`config.mk`:
```
export PLATFORM = ihp-sg13g2
export DESIGN_NAME = dmem_access_ctrl_flat
export DESIGN_NICKNAME = d
export VERILOG_FILES = /design/src/rtl/dmem_access_ctrl_pkg.sv /design/src/rtl/dmem_access_ctrl_if.sv /design/src/rtl/dmem_access_ctrl_watchdog.sv /design/src/rtl/dmem_access_ctrl.sv /design/src/flat_wrapper.sv
export SDC_FILE = /design/constraint.sdc
export NUM_CORES = 1
export LEC_CHECK = 0
export ABC_AREA = 0
export ABC_CLOCK_PERIOD_IN_PS = 900
export BUFFER_PORTS_ARGS = -buffer_cell sg13g2_buf_1
export CAP_MARGIN = 15
export CORE_MARGIN = 22
export CORE_UTILIZATION = 45
export DETAILED_ROUTE_END_ITERATION = 10
export GPL_TIMING_DRIVEN = 0
export PLACE_DENSITY_LB_ADDON = 0.25
export SYNTH_ARGS = -nofsm -noshare
export SYNTH_HDL_FRONTEND = slang
export SYNTH_SLANG_ARGS = --single-unit
```
`constraint.sdc`:
```
create_clock -name clk -period 0.9 [get_ports clk]
set_input_delay 0 -clock clk [delete_from_list [all_inputs] [get_ports clk]]
set_output_delay 0 -clock clk [all_outputs]
set_load 0.005 [all_outputs]
```
`src/rtl/dmem_access_ctrl_pkg.sv`:
```
// Shared types and helpers for the M-stage data-memory access controller.
// Optional feature macro: DMEM_TIMEOUT_EN (watchdog abort of stuck bus accesses).
package dmem_ctrl_pkg;

  typedef enum logic [1:0] {
    IDLE = 2'd0,
    REQ  = 2'd1,
    RESP = 2'd2,
    DONE = 2'd3
  } state_e;

  localparam logic [1:0] SIZE_B = 2'd0;
  localparam logic [1:0] SIZE_H = 2'd1;
  localparam logic [1:0] SIZE_W = 2'd2;

  // An access is misaligned when its address is not a multiple of its size.
  // Size code 3 has no legal meaning, so it is always rejected here.
  function automatic logic is_misaligned(input logic [1:0] size, input logic [1:0] addr_lo);
    logic bad;
    bad = 1'b0;
    case (size)
      SIZE_B:  bad = 1'b0;
      SIZE_H:  bad = addr_lo[0];
      SIZE_W:  bad = (addr_lo != 2'b00);
      default: bad = 1'b1;
    endcase
    return bad;
  endfunction

endpackage

```
`src/rtl/dmem_access_ctrl_if.sv`:
```
// Data-memory bus between the M-stage access controller and the memory.
// Optional feature macro: DMEM_TIMEOUT_EN (not used in this file).
//
// Handshake: a request transfers in the cycle where dmem_req && dmem_ready.
// The master holds dmem_req, dmem_we, dmem_addr, dmem_wdata and dmem_size
// stable from the cycle it raises dmem_req until that transfer. For a load,
// dmem_rdata is valid in the cycle where dmem_rvalid is high; the master only
// consumes it while it is waiting for load data and ignores it otherwise.
interface dmem_bus_if;
  logic        dmem_req;
  logic        dmem_we;
  logic [31:0] dmem_addr;
  logic [31:0] dmem_wdata;
  logic [1:0]  dmem_size;
  logic        dmem_ready;
  logic        dmem_rvalid;
  logic [31:0] dmem_rdata;

  modport master (
    output dmem_req, dmem_we, dmem_addr, dmem_wdata, dmem_size,
    input  dmem_ready, dmem_rvalid, dmem_rdata
  );

  modport slave (
    input  dmem_req, dmem_we, dmem_addr, dmem_wdata, dmem_size,
    output dmem_ready, dmem_rvalid, dmem_rdata
  );
endinterface

```
`src/rtl/dmem_access_ctrl_watchdog.sv`:
```
// Cycle counter that flags a bus access which has stayed outstanding too long.
// Only built when DMEM_TIMEOUT_EN is defined; otherwise this file is empty.
`ifdef DMEM_TIMEOUT_EN
module dmem_watchdog #(
  parameter int TIMEOUT_CYCLES = 255
) (
  input  logic clk,
  input  logic reset,
  input  logic clr_i,
  input  logic en_i,
  output logic expire_o
);
  localparam int CW = $clog2(TIMEOUT_CYCLES + 1);

  logic [CW-1:0] cnt_q;

  // Count cycles spent waiting; cleared when a new access is launched.
  always_ff @(posedge clk) begin
    if (!reset) begin
      cnt_q <= '0;
    end else if (clr_i) begin
      cnt_q <= '0;
    end else if (en_i) begin
      cnt_q <= cnt_q + CW'(1);
    end
  end

  // The cycle being counted now is the TIMEOUT_CYCLES-th outstanding cycle.
  assign expire_o = en_i && (cnt_q == CW'(TIMEOUT_CYCLES - 1));
endmodule
`endif

```
`src/rtl/dmem_access_ctrl.sv`:
```
// M-stage data-memory access controller: launches each load/store on the
// bus, stalls F/D/E/M and bubbles MEM/WB until it completes, then opens a
// single DONE cycle so MEM/WB latches the finished instruction.
// Optional feature macro: DMEM_TIMEOUT_EN (watchdog abort after TIMEOUT_CYCLES).
module dmem_access_ctrl
  import dmem_ctrl_pkg::*;
#(
  parameter int TIMEOUT_CYCLES = 255
) (
  input  logic              clk,
  input  logic              reset,
  input  logic              memRead_M,
  input  logic              memWrite_M,
  input  logic [1:0]        size_M,
  input  logic [31:0]       ALUResult_M,
  input  logic [31:0]       w_Data_M,
  dmem_bus_if.master        bus,
  output logic [31:0]       r_Data_M,
  output logic              stall_F,
  output logic              stall_D,
  output logic              stall_E,
  output logic              stall_M,
  output logic              bubble_W,
  output logic              err_M,
  output state_e            state_dbg_o
);

  state_e      state_q;
  logic [31:0] r_data_q;
  logic        req_q;
  logic        we_q;
  logic [31:0] addr_q;
  logic [31:0] wdata_q;
  logic [1:0]  size_q;
  logic        err_q;

  logic access;
  logic misaligned;
  logic hold;
  logic timeout_hit;

  assign access     = memRead_M | memWrite_M;
  assign misaligned = is_misaligned(size_M, ALUResult_M[1:0]);

`ifdef DMEM_TIMEOUT_EN
  logic wd_clr;
  logic wd_en;

  // Restart the count whenever an aligned access is launched into REQ.
  assign wd_clr = (state_q == IDLE) && access && !misaligned;
  assign wd_en  = (state_q == REQ) || (state_q == RESP);

  dmem_watchdog #(
    .TIMEOUT_CYCLES(TIMEOUT_CYCLES)
  ) u_watchdog (
    .clk      (clk),
    .reset    (reset),
    .clr_i    (wd_clr),
    .en_i     (wd_en),
    .expire_o (timeout_hit)
  );
`else
  logic [31:0] unused_timeout_cfg;
  assign unused_timeout_cfg = 32'(TIMEOUT_CYCLES);
  assign timeout_hit        = 1'b0;
`endif

  // Access sequencer with registered bus outputs, load data and error pulse.
  always_ff @(posedge clk) begin
    if (!reset) begin
      state_q  <= IDLE;
      r_data_q <= 32'h0;
      req_q    <= 1'b0;
      we_q     <= 1'b0;
      addr_q   <= 32'h0;
      wdata_q  <= 32'h0;
      size_q   <= 2'd0;
      err_q    <= 1'b0;
    end else begin
      err_q <= 1'b0;
      case (state_q)
        IDLE: begin
          if (access) begin
            if (misaligned) begin
              err_q   <= 1'b1;
              state_q <= DONE;
            end else begin
              addr_q  <= ALUResult_M;
              wdata_q <= w_Data_M;
              size_q  <= size_M;
              we_q    <= memWrite_M;
              req_q   <= 1'b1;
              state_q <= REQ;
            end
          end
        end
        REQ: begin
          // A handshake in the expiry cycle still completes normally.
          if (bus.dmem_ready) begin
            req_q   <= 1'b0;
            state_q <= we_q ? DONE : RESP;
          end else if (timeout_hit) begin
            req_q    <= 1'b0;
            r_data_q <= 32'h0;
            err_q    <= 1'b1;
            state_q  <= DONE;
          end
        end
        RESP: begin
          if (bus.dmem_rvalid) begin
            r_data_q <= bus.dmem_rdata;
            state_q  <= DONE;
          end else if (timeout_hit) begin
            r_data_q <= 32'h0;
            err_q    <= 1'b1;
            state_q  <= DONE;
          end
        end
        DONE: begin
          // Never launch from here: the next instruction arrives in M only
          // at this edge and is examined in IDLE.
          state_q <= IDLE;
        end
        default: state_q <= IDLE;
      endcase
    end
  end

  // Hold the front of the pipeline and bubble MEM/WB while an access is open.
  always_comb begin
    hold = 1'b0;
    case (state_q)
      IDLE:    hold = access;
      REQ:     hold = 1'b1;
      RESP:    hold = 1'b1;
      default: hold = 1'b0;
    endcase
  end

  assign stall_F  = hold;
  assign stall_D  = hold;
  assign stall_E  = hold;
  assign stall_M  = hold;
  assign bubble_W = hold;

  assign bus.dmem_req   = req_q;
  assign bus.dmem_we    = we_q;
  assign bus.dmem_addr  = addr_q;
  assign bus.dmem_wdata = wdata_q;
  assign bus.dmem_size  = size_q;

  assign r_Data_M    = r_data_q;
  assign err_M       = err_q;
  assign state_dbg_o = state_q;

endmodule

```
`src/flat_wrapper.sv`:
```
// flat-port wrapper written by rule: the top's interface ports become plain ports
module dmem_access_ctrl_flat import dmem_ctrl_pkg::*;
#(
  parameter int TIMEOUT_CYCLES = 255
)
  (clk, reset, memRead_M, memWrite_M, size_M, ALUResult_M, w_Data_M, r_Data_M, stall_F, stall_D, stall_E, stall_M, bubble_W, err_M, state_dbg_o, bus_dmem_req, bus_dmem_we, bus_dmem_addr, bus_dmem_wdata, bus_dmem_size, bus_dmem_ready, bus_dmem_rvalid, bus_dmem_rdata);
  dmem_bus_if bus_i ();
  input  logic clk;
  input  logic reset;
  input  logic memRead_M;
  input  logic memWrite_M;
  input  logic [1:0] size_M;
  input  logic [31:0] ALUResult_M;
  input  logic [31:0] w_Data_M;
  output logic [31:0] r_Data_M;
  output logic stall_F;
  output logic stall_D;
  output logic stall_E;
  output logic stall_M;
  output logic bubble_W;
  output logic err_M;
  output state_e state_dbg_o;
  output wire logic [$bits(bus_i.dmem_req)-1:0] bus_dmem_req;
  output wire logic [$bits(bus_i.dmem_we)-1:0] bus_dmem_we;
  output wire logic [$bits(bus_i.dmem_addr)-1:0] bus_dmem_addr;
  output wire logic [$bits(bus_i.dmem_wdata)-1:0] bus_dmem_wdata;
  output wire logic [$bits(bus_i.dmem_size)-1:0] bus_dmem_size;
  input wire logic [$bits(bus_i.dmem_ready)-1:0] bus_dmem_ready;
  input wire logic [$bits(bus_i.dmem_rvalid)-1:0] bus_dmem_rvalid;
  input wire logic [$bits(bus_i.dmem_rdata)-1:0] bus_dmem_rdata;
  assign bus_dmem_req = bus_i.dmem_req;
  assign bus_dmem_we = bus_i.dmem_we;
  assign bus_dmem_addr = bus_i.dmem_addr;
  assign bus_dmem_wdata = bus_i.dmem_wdata;
  assign bus_dmem_size = bus_i.dmem_size;
  assign bus_i.dmem_ready = bus_dmem_ready;
  assign bus_i.dmem_rvalid = bus_dmem_rvalid;
  assign bus_i.dmem_rdata = bus_dmem_rdata;
  dmem_access_ctrl #(.TIMEOUT_CYCLES(TIMEOUT_CYCLES)) u_core (.clk(clk), .reset(reset), .memRead_M(memRead_M), .memWrite_M(memWrite_M), .size_M(size_M), .ALUResult_M(ALUResult_M), .w_Data_M(w_Data_M), .bus(bus_i), .r_Data_M(r_Data_M), .stall_F(stall_F), .stall_D(stall_D), .stall_E(stall_E), .stall_M(stall_M), .bubble_W(bubble_W), .err_M(err_M), .state_dbg_o(state_dbg_o));
endmodule
```
* After elaboration in Yosys (flattened, before gate mapping)
Index checks and enable logic that the tools add are counted.
** Storage, ports and cells
- Flip-flop bits (word level) :: 103
- Input bits :: 104
- Output and inout bits :: 108
- Logic and storage cells :: 43
** Cells by class
- Eq/ne operators :: 9
- Mux-type cells :: 14
- Bitwise operators :: 2
- Reduce and logical (&&, ||, !) cells :: 10
** Operators with widths (count)
- two-way mux 32 bit :: 1
- AND reduction 3 bit :: 3
- two-way mux 2 bit :: 4
- case mux 2 bit (4 select lines) :: 1
- equality test 2 bit (second input constant) :: 3
- inequality test 2 bit (second input constant) :: 3
- two-way mux 1 bit :: 5
- equality test 2 x 1 -> 1 bit (second input constant) :: 2
- logical NOT 2 bit :: 2
- case mux 1 bit (2 select lines) :: 2
- AND reduction 4 bit :: 1
- nonzero test 2 bit :: 2
- case mux 1 bit (3 select lines) :: 1
- inequality test 2 x 1 -> 1 bit (second input constant) :: 1
- AND reduction 2 bit :: 1
- OR reduction 2 bit :: 1
- inverter 1 bit :: 1
- bitwise OR 1 bit :: 1

* Logic depth before layout (Yosys ltp)
Gate-level depths: netlist of the first run.
- Depth in word-level cells :: 5
- Mapped depth :: 6
- Mapped depth without buffers :: 4

* Worst setup path before layout of the first run
OpenSTA, ideal clock, no wires.
- Path kind :: register -> register
- From :: reg u_core.state_q[0], in the netlist u_core.state_dbg_o[0]
- To :: reg u_core.r_data_q[10], in the netlist u_core.r_Data_M[10]
- Setup time :: 0.117 ns
- Arrival time :: 0.862 ns
- Required time :: 0.783 ns
- Setup slack :: -0.079 ns
- Stages on the path, launching flop included :: 6
- Buffers on the path :: 2
- Clock period less this slack :: 0.979 ns
- Cells stage by stage :: dfrbpq_1 -> nand3b_1 -> buf_1 -> buf_2 -> mux2_1 -> and2_1
** Between the ends
- Longest elaborated chain between the ends :: 2
** Ends and longest elaborated chain
- start, declared :: line dmem_access_ctrl.sv:28 : state_e state_q;
- start signal, assigned :: line dmem_access_ctrl.sv:101 : state_q <= we_q ? DONE : RESP;
- equality test 2 bit :: line dmem_access_ctrl.sv:81 : case (state_q)
- AND reduction 2 bit (no source line)
- end signal, assigned :: line dmem_access_ctrl.sv:111 : r_data_q <= bus.dmem_rdata;
- end, declared :: line dmem_access_ctrl.sv:29 : logic [31:0] r_data_q;
Every way passes these cells.
A chain may end at the register's enable or synchronous reset.

* Worst setup path after layout of the first run
- From :: reg u_core.state_q[0], in the netlist u_core.state_dbg_o[0]
- To :: reg u_core.addr_q[15], in the netlist u_core.bus.dmem_addr[15]
** Between the ends
- Longest elaborated chain between the ends :: 2
** Ends and longest elaborated chain
- logical NOT 2 bit :: line dmem_access_ctrl.sv:81
- AND reduction 3 bit (no source line)
- end signal, assigned :: line dmem_access_ctrl.sv:88 : addr_q <= ALUResult_M;
- end, declared :: line dmem_access_ctrl.sv:32 : logic [31:0] addr_q;
Every way passes these cells.

==> results of run 1 <==
[report_power, final]
part / internal, mW / switching, mW
Combinational: 1.27 / 0.774
Clock: 1.45 / 1.16
Sequential: 6.55 / 0.0890
Total: 9.27 / 2.02
[through the flow]
step / cells / utilization, % / power (mW) / setup WS (ps)
global route: 951 / 77.8 / 11.7 / -336
CTS: 946 / 76.4 / 11.2 / -336
detailed placement: 786 / 59.3 / 7.89 / -1290
global placement: 749 / 57.9 / 7.79 / -149
floorplan: 539 / - / 7.38 / -24.3
finish: 951 / 77.8 / 11.3 / -284
[critical path: cells and delay by family, from the launching register on]
| kind | cells | cell delay (ps) |
|---|---|---|
| AND/OR/NAND/NOR | 1 | 120 |
| flip-flops | 1 | 190 |
| buffers and inverters | 6 | 530 |
| AO/OA/AOI/OAI | 2 | 220 |
[placed cells by master, fill, tap and decap left out, types with 2 or more instances in the layout]
cell           synthesis  layout
nor2_1                 4       3
buf_16                 6      30
dfrbpq_1             103     101
and2_1                33      33
nand2_1               69      68
o21ai_1               71      71
buf_4                  0       3
dlygate4sd3_1          0     101
dfrbpq_2               0       2
nand3_1               67      67
tiehi                  1     103
inv_1                  2      11
mux2_1                32      32
buf_8                  9      35
buf_1                 22     265
a21oi_1                3       2
buf_2                  5      11
[path summary, 6_finish.rpt]
path / slack [ps] / end / startpoint / cells after the start
max: -280 / u_core.bus.dmem_addr[15] / u_core.state_dbg_o[0] / 9
min: 50 / u_core.err_M / size_M[1] / 4
max reg2reg: -280 / u_core.bus.dmem_addr[15] / u_core.state_dbg_o[0] / 9
min reg2reg: 300 / u_core.bus.dmem_wdata[12] / u_core.bus.dmem_wdata[12] / 2
[registers in the layout, indices dropped and copies added, names as in the netlist]
signal and cells:
u_core.bus.dmem_addr 32, u_core.bus.dmem_req 1, u_core.bus.dmem_size 2, u_core.bus.dmem_wdata 32
u_core.bus.dmem_we 1, u_core.err_M 1, u_core.r_Data_M 32, u_core.state_dbg_o 2
[layout make-up]
class                      count  area share (%)
sequential                   103            34.6
timing repair buffer         384            32.6
multi-input combinational    289            19.4
tie                          103            5.13
buffer                        38            4.88
clock buffer                  23            2.99
clock inverter                 9           0.336
inverter                       2          0.0747
[synthesized netlist by cell type, drive strengths merged]
master	instances	area (sq um)
a21oi	3	27.2
nand2b	1	9.07
and2	33	299
nor2	4	29.0
o21ai	71	644
a21o	1	12.7
mux2	32	581
or2	1	9.07
nor3	1	9.07
nand2	69	501
nand3b	1	12.7
inv	2	10.9
and3	1	12.7
nand3	67	608
buf	42	689
nor2b	2	18.1
a221oi	1	14.5
tiehi	1	7.26
or3	1	12.7
dfrbpq	103	5050
[cell families (layout without fill, tap and decap cells)]
| kind of cell | count (synthesis) | in the layout | synth area share, % |
|---|---|---|---|
| and+or+nand+nor | 181 | 181 | 17.8 |
| other | 1 | 103 | 0.0849 |
| AOI/OAI and AO/OA | 76 | 76 | 8.17 |
| muxes | 32 | 32 | 6.79 |
| DFF | 103 | 103 | 59.0 |
| buffers and inverters | 44 | 456 | 8.19 |
[what timing repair did]
| action | CTS | global route |
|---|---|---|
| pin swaps | 28 | 20 |
| hold buffers | 101 | 0 |
| hold endpoints to repair | 103 | 0 |
| setup endpoints to repair | 107 | 107 |
| resized for setup | 99 | 34 |
| setup buffers | 29 | 21 |
[layer usage]
| layer | part of all wire (%) | wire length [microns] | track usage [%] |
|---|---|---|---|
| Metal2 | 56 | 14400 | 27.9 |
| Metal3 | 41 | 10500 | 15.3 |
| Metal4 | 2.3 | 584 | 0.286 |
| Metal5 | 0.086 | 22 | 0 |
==> metrics.md, run 1 <==
| Metric | Value |
|---|---|
| Status | complete, but fails checks |
| Failing checks | max-fanout violations, negative setup slack |
| Aggregate global routing overflow | 0 |
| FF+latch area | slightly above 5000 sq um |
| CTS tree | done |
| Initial antenna violation count | 0 |
| Post-Synthesis Cells | 437 |
| Final setup vio count | ~110 |
| Final slew viol count | 0 |
| Half-perimeter wire length after placement | around 18 mm |
| # Taps | 0 |
| Post-synthesis register bit count | 103 |
| Number of H-tree levels | 4 |
| Syn Area/Cell | 19.6 sq um |
| Max Freq | 844 MHz |
| IO Count | 212 |
| TritonCTS buffer count | 17 |
| Largest net degree at the start of global routing | 17 |
| Yosys cell types | 23 |
| Synthesis-to-layout area growth | 70.5% |
| Leakage Power | roughly 410 nW |
| Clock Skew | 3.66 ps |
| Critical path's slowest cell | dfrbpq_2 |
| Critical path arrival | 1400 ps |
| CP Capture Type | flip-flop |
| PortBufs | 210 |
| Drt total wl | 25.5 mm |
| Net count reported at finish | 1,042 |
| Fraction of layout cells with a size suffix above 1 | 9.04% |
| Reg clk slew, reported paths | ~40 ps |
| Die H | about 180 microns |
| Setup TNS | -23,560 ps |
| Die X | ~180 microns |
| CP Data Required Time | 1120 ps |
| Max-Slew Margin vs Limit | about nine tenths |
| Kind of critical path | reg2reg |
| Clock latency on the worst-skew pair | 340 ps |
| N_diodes | 0 |
| Worst Hold Class | in2reg |
| Worst Hold Slack | just over 50 ps |
| Die area | ~33,000 sq um |
| Fillers | 708 |
| Post-DP Area | 11,100 sq um |
| Effective utilization at floorplan | a little under half |
| Vias in the first global route | 5,152 |
| Wirelength per Cell | 26.8 microns |
| Std-Cell Rows | 36 |
| Unrepaired setup endpoints after global routing | true |
| Max-fanout violation count | 1 |
| Yosys warns | 1 |
| Total track usage | 10.5% |
| Placer Congestion | 0.601 |
| PwrDens | 774 nW/um^2 |
| Clock root buffer | buf_4 |
| Via count | 4,797 |
| Slew of the pin with the lowest slew margin | approximately 250 ps |
| Initial drt markers | 230 |
| First-pass GRT wire length | 38.6 mm |
| Tcrit/Tclk final | 132% |
| Max incr delay on CP | 190 ps |
| Seq/Total Area, Yosys | between 50% and 60% |
| Crit path time final | 1180 ps |
| Clk sinks | around 100 |
| Crit path cell chain | or2_1 > a221oi_1 > buf_8 > buf_16 > buf_16 > buf_16 > buf_16 > buf_16 > o21ai_1 |
| Max Cap Viol | 0 |
| Total core area | 18,700 sq um |
| Drt drc | 0 |
| DRT Pass-1 Iters | 4 |
| Worst-path maximum fanout | 8 |
| Post-route cell area | ~15,000 sq um |
| Via density | 5.04 |
| Routed Antenna Nets | 0 |
| Syn Std Cell Area | 8550 sq um |
| Fin. Hold Viols | 0 |
| Min setup slack post-route | -284 ps |
| Startpoint types | flip-flop |
| Area taken by multi-input logic gates | about 2800 sq um |
| Most frequent CP cell | buf_16 |
| Clk buf depth | 2 |
| Peak supply drop | 12.8 mV |
(Power assumes the default switching activity.)
==> run 2, diff against run 1 <==
Settings changed: PLACE_DENSITY_LB_ADDON 0.25 to 0.05.
==> run 2 against run 1 <==
Against the previous run: the flow still finishes with violations (max-fanout violations, negative setup slack); global-route usage decreased by 0.65 points; fmax increased by 2.4%; final cell count fell by 0.32%; die area stayed put; clock skew increased by 1.8 ps; wire length down 6.2%; non-clock buffer count fell by 3; first-iteration DRC count increased by 11%; setup slack better by 27 ps; hold slack lost 11 ps; largest cell class unchanged.
==> metrics.md, run 2 (synthesis gave the netlist of run 1 again) <==
| Metric | Value |
|---|---|
| First-pass GRT wire length | 36.3 mm (-5.8%) |
| Worst path buffer plus inverter count | 8 (+2) |
| Flop pwr share | 59.8% (+1.0 points) |
| Effective utilization at floorplan | 45.6% (unchanged) |
| Clk buf depth | 2 (unchanged) |
| R2R Setup Slk | -260 ps (+30 ps) |
| Max-Slew Margin vs Limit | 92.4% (+2.4 points) |
| Slew of the pin with the lowest slew margin | 190 ps (-61.4 ps) |
| Sw power | 1.95 mW (-3.5%) |
| CTS tree | done |
| Number of H-tree levels | 4 (unchanged) |
| Reg clk slew, reported paths | 30 ps (about the same) |
| Drt total wl | 23.9 mm (-6.2%) |
| Fraction of layout cells with a size suffix above 1 | 7.70% (-1.3 points) |
| # Taps | 0 (unchanged) |
| Clock latency on the worst-skew pair | 340 ps (about the same) |
| Initial antenna violation count | 0 (unchanged) |
| Most frequent cells in the layout | 273 x buf_1, 103 x tiehi, 101 x dlygate4sd3_1, 101 x dfrbpq_1, 71 x o21ai_1 |
| Setup TNS | -17,990 ps (+5570 ps) |
| Worst Hold Slack | 39.9 ps (-10.6 ps) |
| Via density | 5.00 (-0.88%) |
| Tcrit/Tclk final | 129% (-3.1 points) |
| Hold path start | size_M[1] |
| Die X | 182 microns (unchanged) |
| Routed Metal2 length | 13.4 mm (-6.9%) |
| Half-perimeter wire length after placement | 17.6 mm (-2.8%) |
| Crit path max-delay family | buffers and inverters |
| Routed Antenna Nets | 0 (unchanged) |
| R2R Path Start | u_core.state_dbg_o[0] |
| Max Freq | 864 MHz (+2.4%) |
| DRT Pass-1 Iters | 4 (unchanged) |
| Clk sinks | 103 (unchanged) |
| Critical path's slowest cell | dfrbpq_2 |
| Max-fanout violation count | 1 (unchanged) |
| Crit path cell chain | or2_1 > buf_1 > buf_1 > buf_1 > buf_1 > buf_1 > buf_1 > buf_1 > buf_1 > nor2_1 > and3_1 |
| Largest net degree at the start of global routing | 17 (unchanged) |
| Reg2reg path depth | 11 (+2) |
| Hold Path End | u_core.err_M |
| P_int | 9.15 mW (-1.3%) |
| Wirelength per Cell | 25.2 microns (-5.9%) |
| Gate power share | 16.9% (-1.2 points) |
| Clock power share | 23.3% (+0.2 points) |
| Via count | 4,740 (-1.2%) |
| N_diodes | 0 (unchanged) |
| Initial drt markers | 256 (+11%) |
| Max Cap Viol | 0 (unchanged) |
| Total core area | 18,700 sq um (unchanged) |
| Placer Congestion | 0.576 (-4.2%) |
| PortBufs | 210 (unchanged) |
| Std-Cell Rows | 36 (unchanged) |
| Placed Cells incl. Taps | 786 (unchanged) |
| Power, Total | 11.1 mW (-1.7%) |
| Unrepaired setup endpoints after global routing | true |
| Final std cells w/o fill | 948 (-0.32%) |
| Peak supply drop | 14.2 mV (+11%) |
| TritonCTS buffer count | 17 (unchanged) |
| Post-route cell area | 14,300 sq um (-2.2%) |
| Final setup vio count | 107 (unchanged) |
| Clock root buffer | buf_4 |
| PwrDens | 779 nW/um^2 (+0.57%) |
| Status | complete, but fails checks |
| Synthesis-to-layout area growth | 66.7% |
| Reg-to-reg endpoint | u_core.err_M |
| Max incr delay on CP | 200 ps (about the same) |
| Clock Skew | 5.42 ps (+1.76 ps) |
| Critical path arrival | 1370 ps (-30 ps) |
| Failing checks | max-fanout violations, negative setup slack |
| Metal3 routed WL | 9.82 mm (-6.7%) |
| Net count reported at finish | 1,039 (-0.29%) |
| Startpoint types | flip-flop |
| Die area | 33,100 sq um (unchanged) |
| Worst Hold Class | in2reg |
| Top layer in use | Metal4 |
| Min-Delay Path Depth | 4 (unchanged) |
| Most frequent CP cell | buf_1 |
| Leakage Power | 409 nW (-0.65%) |
| IO Count | 212 (unchanged) |
| CP Capture Type | flip-flop |
| Total track usage | 9.83% (-0.65 points) |
| Kind of critical path | reg2reg |
| Die H | 182 microns (unchanged) |
| Fin. Hold Viols | 0 (unchanged) |
| Aggregate global routing overflow | 0 (unchanged) |
| Vias in the first global route | 4,960 (-3.7%) |
| CP Data Required Time | 1120 ps (about the same) |
| Leading cell type in the layout, fill and taps excluded | buf_1 |
| Final slew viol count | 0 (unchanged) |
| Crit path time final | 1160 ps (-27.5 ps) |
| Min setup slack post-route | -257 ps (+27.5 ps) |
| Switching share of power | 17.6% (-0.34 points) |
| Worst slack, placed | -1310 ps (-19.6 ps) |
| Drt drc | 0 (unchanged) |
| Post-DP Area | 11,100 sq um (unchanged) |
| Fin util | 76.1% (-1.7 points) |
| Worst-path maximum fanout | 4 (-4) |
| Metal4 WL post-DR | 721 microns (+23%) |
run 2: cell types whose count changed in the layout (fill, tap and decap cells not counted):
| cell | change |
|---|---|
| buf_1 | +8 |
| buf_16 | -8 |
| buf_2 | -4 |
| buf_8 | +1 |
| nand2_1 | +1 |
| nand2_2 | -1 |
| nor2_1 | +1 |
| nor2_2 | -1 |
run 2: worst min-delay path: stages:
cell	delay, ps
buf_1	70
a21o_1	100
and2_1	90
and3_1	80
run 2: worst max-delay path by stage:
stage,cells after the start,from,slack (ps),endpoint
global route,11,u_core.state_dbg_o[0],-310,u_core.err_M
CTS,10,u_core.state_dbg_o[1],-310,u_core.bus.dmem_addr[21]
finish,11,u_core.state_dbg_o[0],-260,u_core.err_M
detailed placement,10,u_core.state_dbg_o[1],-1310,u_core.bus.dmem_addr[18]
floorplan,6,u_core.state_dbg_o[1],-20,u_core.bus.dmem_addr[0]
global placement,5,reset,-150,u_core.bus.dmem_wdata[24]
run 2: layout make-up:
type | instances | area [sq um]
clock inverters | 9 | 49.0
tie cells | 103 | 748
flip-flops and latches | 103 | 5050
inverters | 2 | 10.9
clock buffers | 23 | 435
plain buffers | 41 | 760
multi-input cells | 289 | 2820
fillers | 803 | 4490
repair buffers | 378 | 4390
run 2: power groups by stage:
stage	Sequential (mW)	Combinational [mW]	Clock, mW
2_1_floorplan	6.71	0.670	0
3_3_place_gp	6.71	1.09	0
3_5_place_dp	6.71	1.18	0
4_1_cts	6.64	1.79	2.65
5_1_grt	6.65	2.02	2.81
6_report	6.64	1.88	2.59
run 2: layer usage:
layer / up-vias / global-route usage, %
Metal2: 2131 / 26.3
Metal4: 0 / 0
Metal1: 2488 / -
Metal5: - / 0
Metal3: 121 / 14.4
run 2: repair_timing:
action                                  CTS  global route
hold buffers                            101             0
pin swaps                                19            21
setup buffers                            16            16
hold endpoints to repair                103             0
resized for setup                        79            10
endpoints found under the setup margin  107           106
==> run 3, diff against run 2 <==
Settings changed: ABC_CLOCK_PERIOD_IN_PS 900 to 1400, CORE_UTILIZATION 45 to 53.
Clock period 0.9 ns to 1.4 ns, I/O delays scaled along.
==> run 3 against run 2 <==
Against the previous run: the flow finishes with violations (max-fanout violations); power is 38% lower; non-clock buffer count is 27 lower; clock skew is 2.4 ps lower; sequential share of layout area is 2.4 points higher; sequential power is 36% lower; core utilization is 8.4 points higher; combinational power is 47% lower; global-route usage is 1.7 points higher; wire length is 2.8% higher.
==> metrics.md, run 3 (synthesis gave the netlist of run 1 again) <==
| Metric | Value |
|---|---|
| DRT Pass-1 Iters | 4 (unchanged) |
| Clock root buffer | buf_4 |
| Sw power | 1.22 mW (-37%) |
| Synthesis-to-layout area growth | 56.0% |
| Largest net degree at the start of global routing | 17 (unchanged) |
| TritonCTS buffer count | 17 (unchanged) |
| Routed Metal2 length | 14.0 mm (+4.9%) |
| Crit path time final | 1300 ps (+141 ps) |
| Vias in the first global route | 5,031 (+1.4%) |
| Worst Hold Slack | 58.2 ps (+18.3 ps) |
| Initial antenna violation count | 0 (unchanged) |
| Max-Slew Margin vs Limit | 90.6% (-1.8 points) |
| Half-perimeter wire length after placement | 17.2 mm (-1.9%) |
| Failing checks | max-fanout violations |
| Status | complete, but fails checks |
| Clock power share | 23.5% (+0.2 points) |
| Tcrit/Tclk final | 92.7% (-36 points) |
| Leading cell type in the layout, fill and taps excluded | buf_1 |
| Drt total wl | 24.6 mm (+2.8%) |
| Wirelength per Cell | 26.9 microns (+6.5%) |
| Switching share of power | 17.8% (+0.24 points) |
| Aggregate global routing overflow | 0 (unchanged) |
| Metal3 routed WL | 9.88 mm (+0.66%) |
| CP Data Required Time | 1610 ps (+490 ps) |
| CP Capture Type | flip-flop |
| Unrepaired setup endpoints after global routing | false |
| Critical path arrival | 1510 ps (+140 ps) |
| Fillers | 550 (-32%) |
| Via density | 5.15 (+3.0%) |
| Leakage Power | 275 nW (-33%) |
| Final slew viol count | 0 (unchanged) |
| Peak supply drop | 9.98 mV (-30%) |
| Metal4 WL post-DR | 675 microns (-6.4%) |
| P_int | 5.65 mW (-38%) |
| Worst-path maximum fanout | 8 (+4) |
| Reg clk slew, reported paths | 40 ps (about the same) |
| Total track usage | 11.5% (+1.7 points) |
| PortBufs | 210 (unchanged) |
| Drt drc | 0 (unchanged) |
| Clock Skew | 3.02 ps (-2.40 ps) |
| Std-Cell Rows | 33 (-8.3%) |
| CTS tree | done |
| Clk sinks | 103 (unchanged) |
| Number of H-tree levels | 4 (unchanged) |
| Post-DP Area | 11,100 sq um (-0.36%) |
| Max Freq | 770 MHz (-11%) |
| # Taps | 0 (unchanged) |
| Die H | 171 microns (-6.0%) |
| Startpoint types | flip-flop |
| Initial drt markers | 210 (-18%) |
| Max-fanout violation count | 1 (unchanged) |
| Die X | 171 microns (-6.0%) |
| Worst slack, placed | -786 ps (+527 ps) |
| Gate power share | 14.4% (-2.5 points) |
| Kind of critical path | reg2reg |
| Fin. Hold Viols | 0 (unchanged) |
| Fin util | 84.4% (+8.4 points) |
| Slew of the pin with the lowest slew margin | 235 ps (+44.7 ps) |
| Net count reported at finish | 1,012 (-2.6%) |
| IO Count | 212 (unchanged) |
| Power, Total | 6.88 mW (-38%) |
| FF+latch area | 5050 sq um (unchanged) |
| Die area | 29,300 sq um (-12%) |
| Max Cap Viol | 0 (unchanged) |
| Final setup vio count | 0 (-100%) |
| First-pass GRT wire length | 37.4 mm (+3.0%) |
| Setup TNS | 0 ps (+17,990 ps) |
| Total core area | 15,800 sq um (-16%) |
| Clk buf depth | 2 (unchanged) |
| Routed Antenna Nets | 0 (unchanged) |
| Via count | 4,713 (-0.57%) |
| Fraction of layout cells with a size suffix above 1 | 5.90% (-1.8 points) |
| Worst Hold Class | in2reg |
| PwrDens | 515 nW/um^2 (-34%) |
| Area taken by multi-input logic gates | 2800 sq um (-0.58%) |
| N_diodes | 0 (unchanged) |
| Effective utilization at floorplan | 54.1% (+8.5 points) |
| Most frequent cells in the layout | 255 x buf_1, 103 x tiehi, 102 x dlygate4sd3_1 |
| Post-route cell area | 13,300 sq um (-6.4%) |
| Min setup slack post-route | 102 ps (+359 ps) |
| Clock latency on the worst-skew pair | 340 ps (about the same) |
| Flop pwr share | 62.1% (+2.3 points) |
| Placer Congestion | 0.578 (+0.36%) |
| Final std cells w/o fill | 915 (-3.5%) |
| Placed Cells incl. Taps | 786 (unchanged) |
[run 3: critical path: stages, from the launching register on]
cell and delay, ps:
dfrbpq_2 190, buf_4 90, or2_1 120, a221oi_1 150, buf_8 130, buf_16 80, buf_16 70, buf_16 80
buf_16 70, buf_4 110, o21ai_1 80
[run 3: timing repair]
action	4_1_cts	5_1_grt
gates cloned	0	0
hold buffers	102	0
endpoints found under the hold margin	103	0
pin swaps	0	4
setup buffers	1	0
gates resized for setup	12	18
endpoints found under the setup margin	68	63
[run 3: cell type report]
cell class | instances | area share, %
Buffer | 42 | 5.17
Clock buffer | 17 | 2.94
Clock inverter | 9 | 0.367
Inverter | 2 | 0.0816
Multi-Input combinational cell | 289 | 21.0
Sequential cell | 103 | 37.8
Tie cell | 103 | 5.60
Timing Repair Buffer | 350 | 27.0
[run 3: final timing paths]
path,endpoint,startpoint,cells past startpoint,slack (ps)
min,u_core.bus.dmem_addr[15],reset,4,60
max reg2reg,u_core.bus.dmem_addr[23],u_core.state_dbg_o[1],10,100
min reg2reg,u_core.bus.dmem_wdata[18],u_core.bus.dmem_wdata[18],2,290
max,u_core.bus.dmem_addr[23],u_core.state_dbg_o[1],10,100
[run 3: metal layers]
layer   vias to the layer above  global-route usage, %  part of all wire [%]
Metal1                     2419                      -                     -
Metal2                     2187                   31.6                    57
Metal3                      107                   16.1                    40
Metal4                        0                  0.266                   2.7
Metal5                        -                      0                     0
[run 3: power groups by stage]
stage | clock network (mW) | logic, mW | registers [mW]
detailed placement | 0 | 0.743 | 4.31
floorplan | 0 | 0.421 | 4.31
global route | 1.73 | 1.08 | 4.28
global placement | 0 | 0.681 | 4.31
CTS | 1.65 | 0.936 | 4.27
finish | 1.62 | 0.989 | 4.27
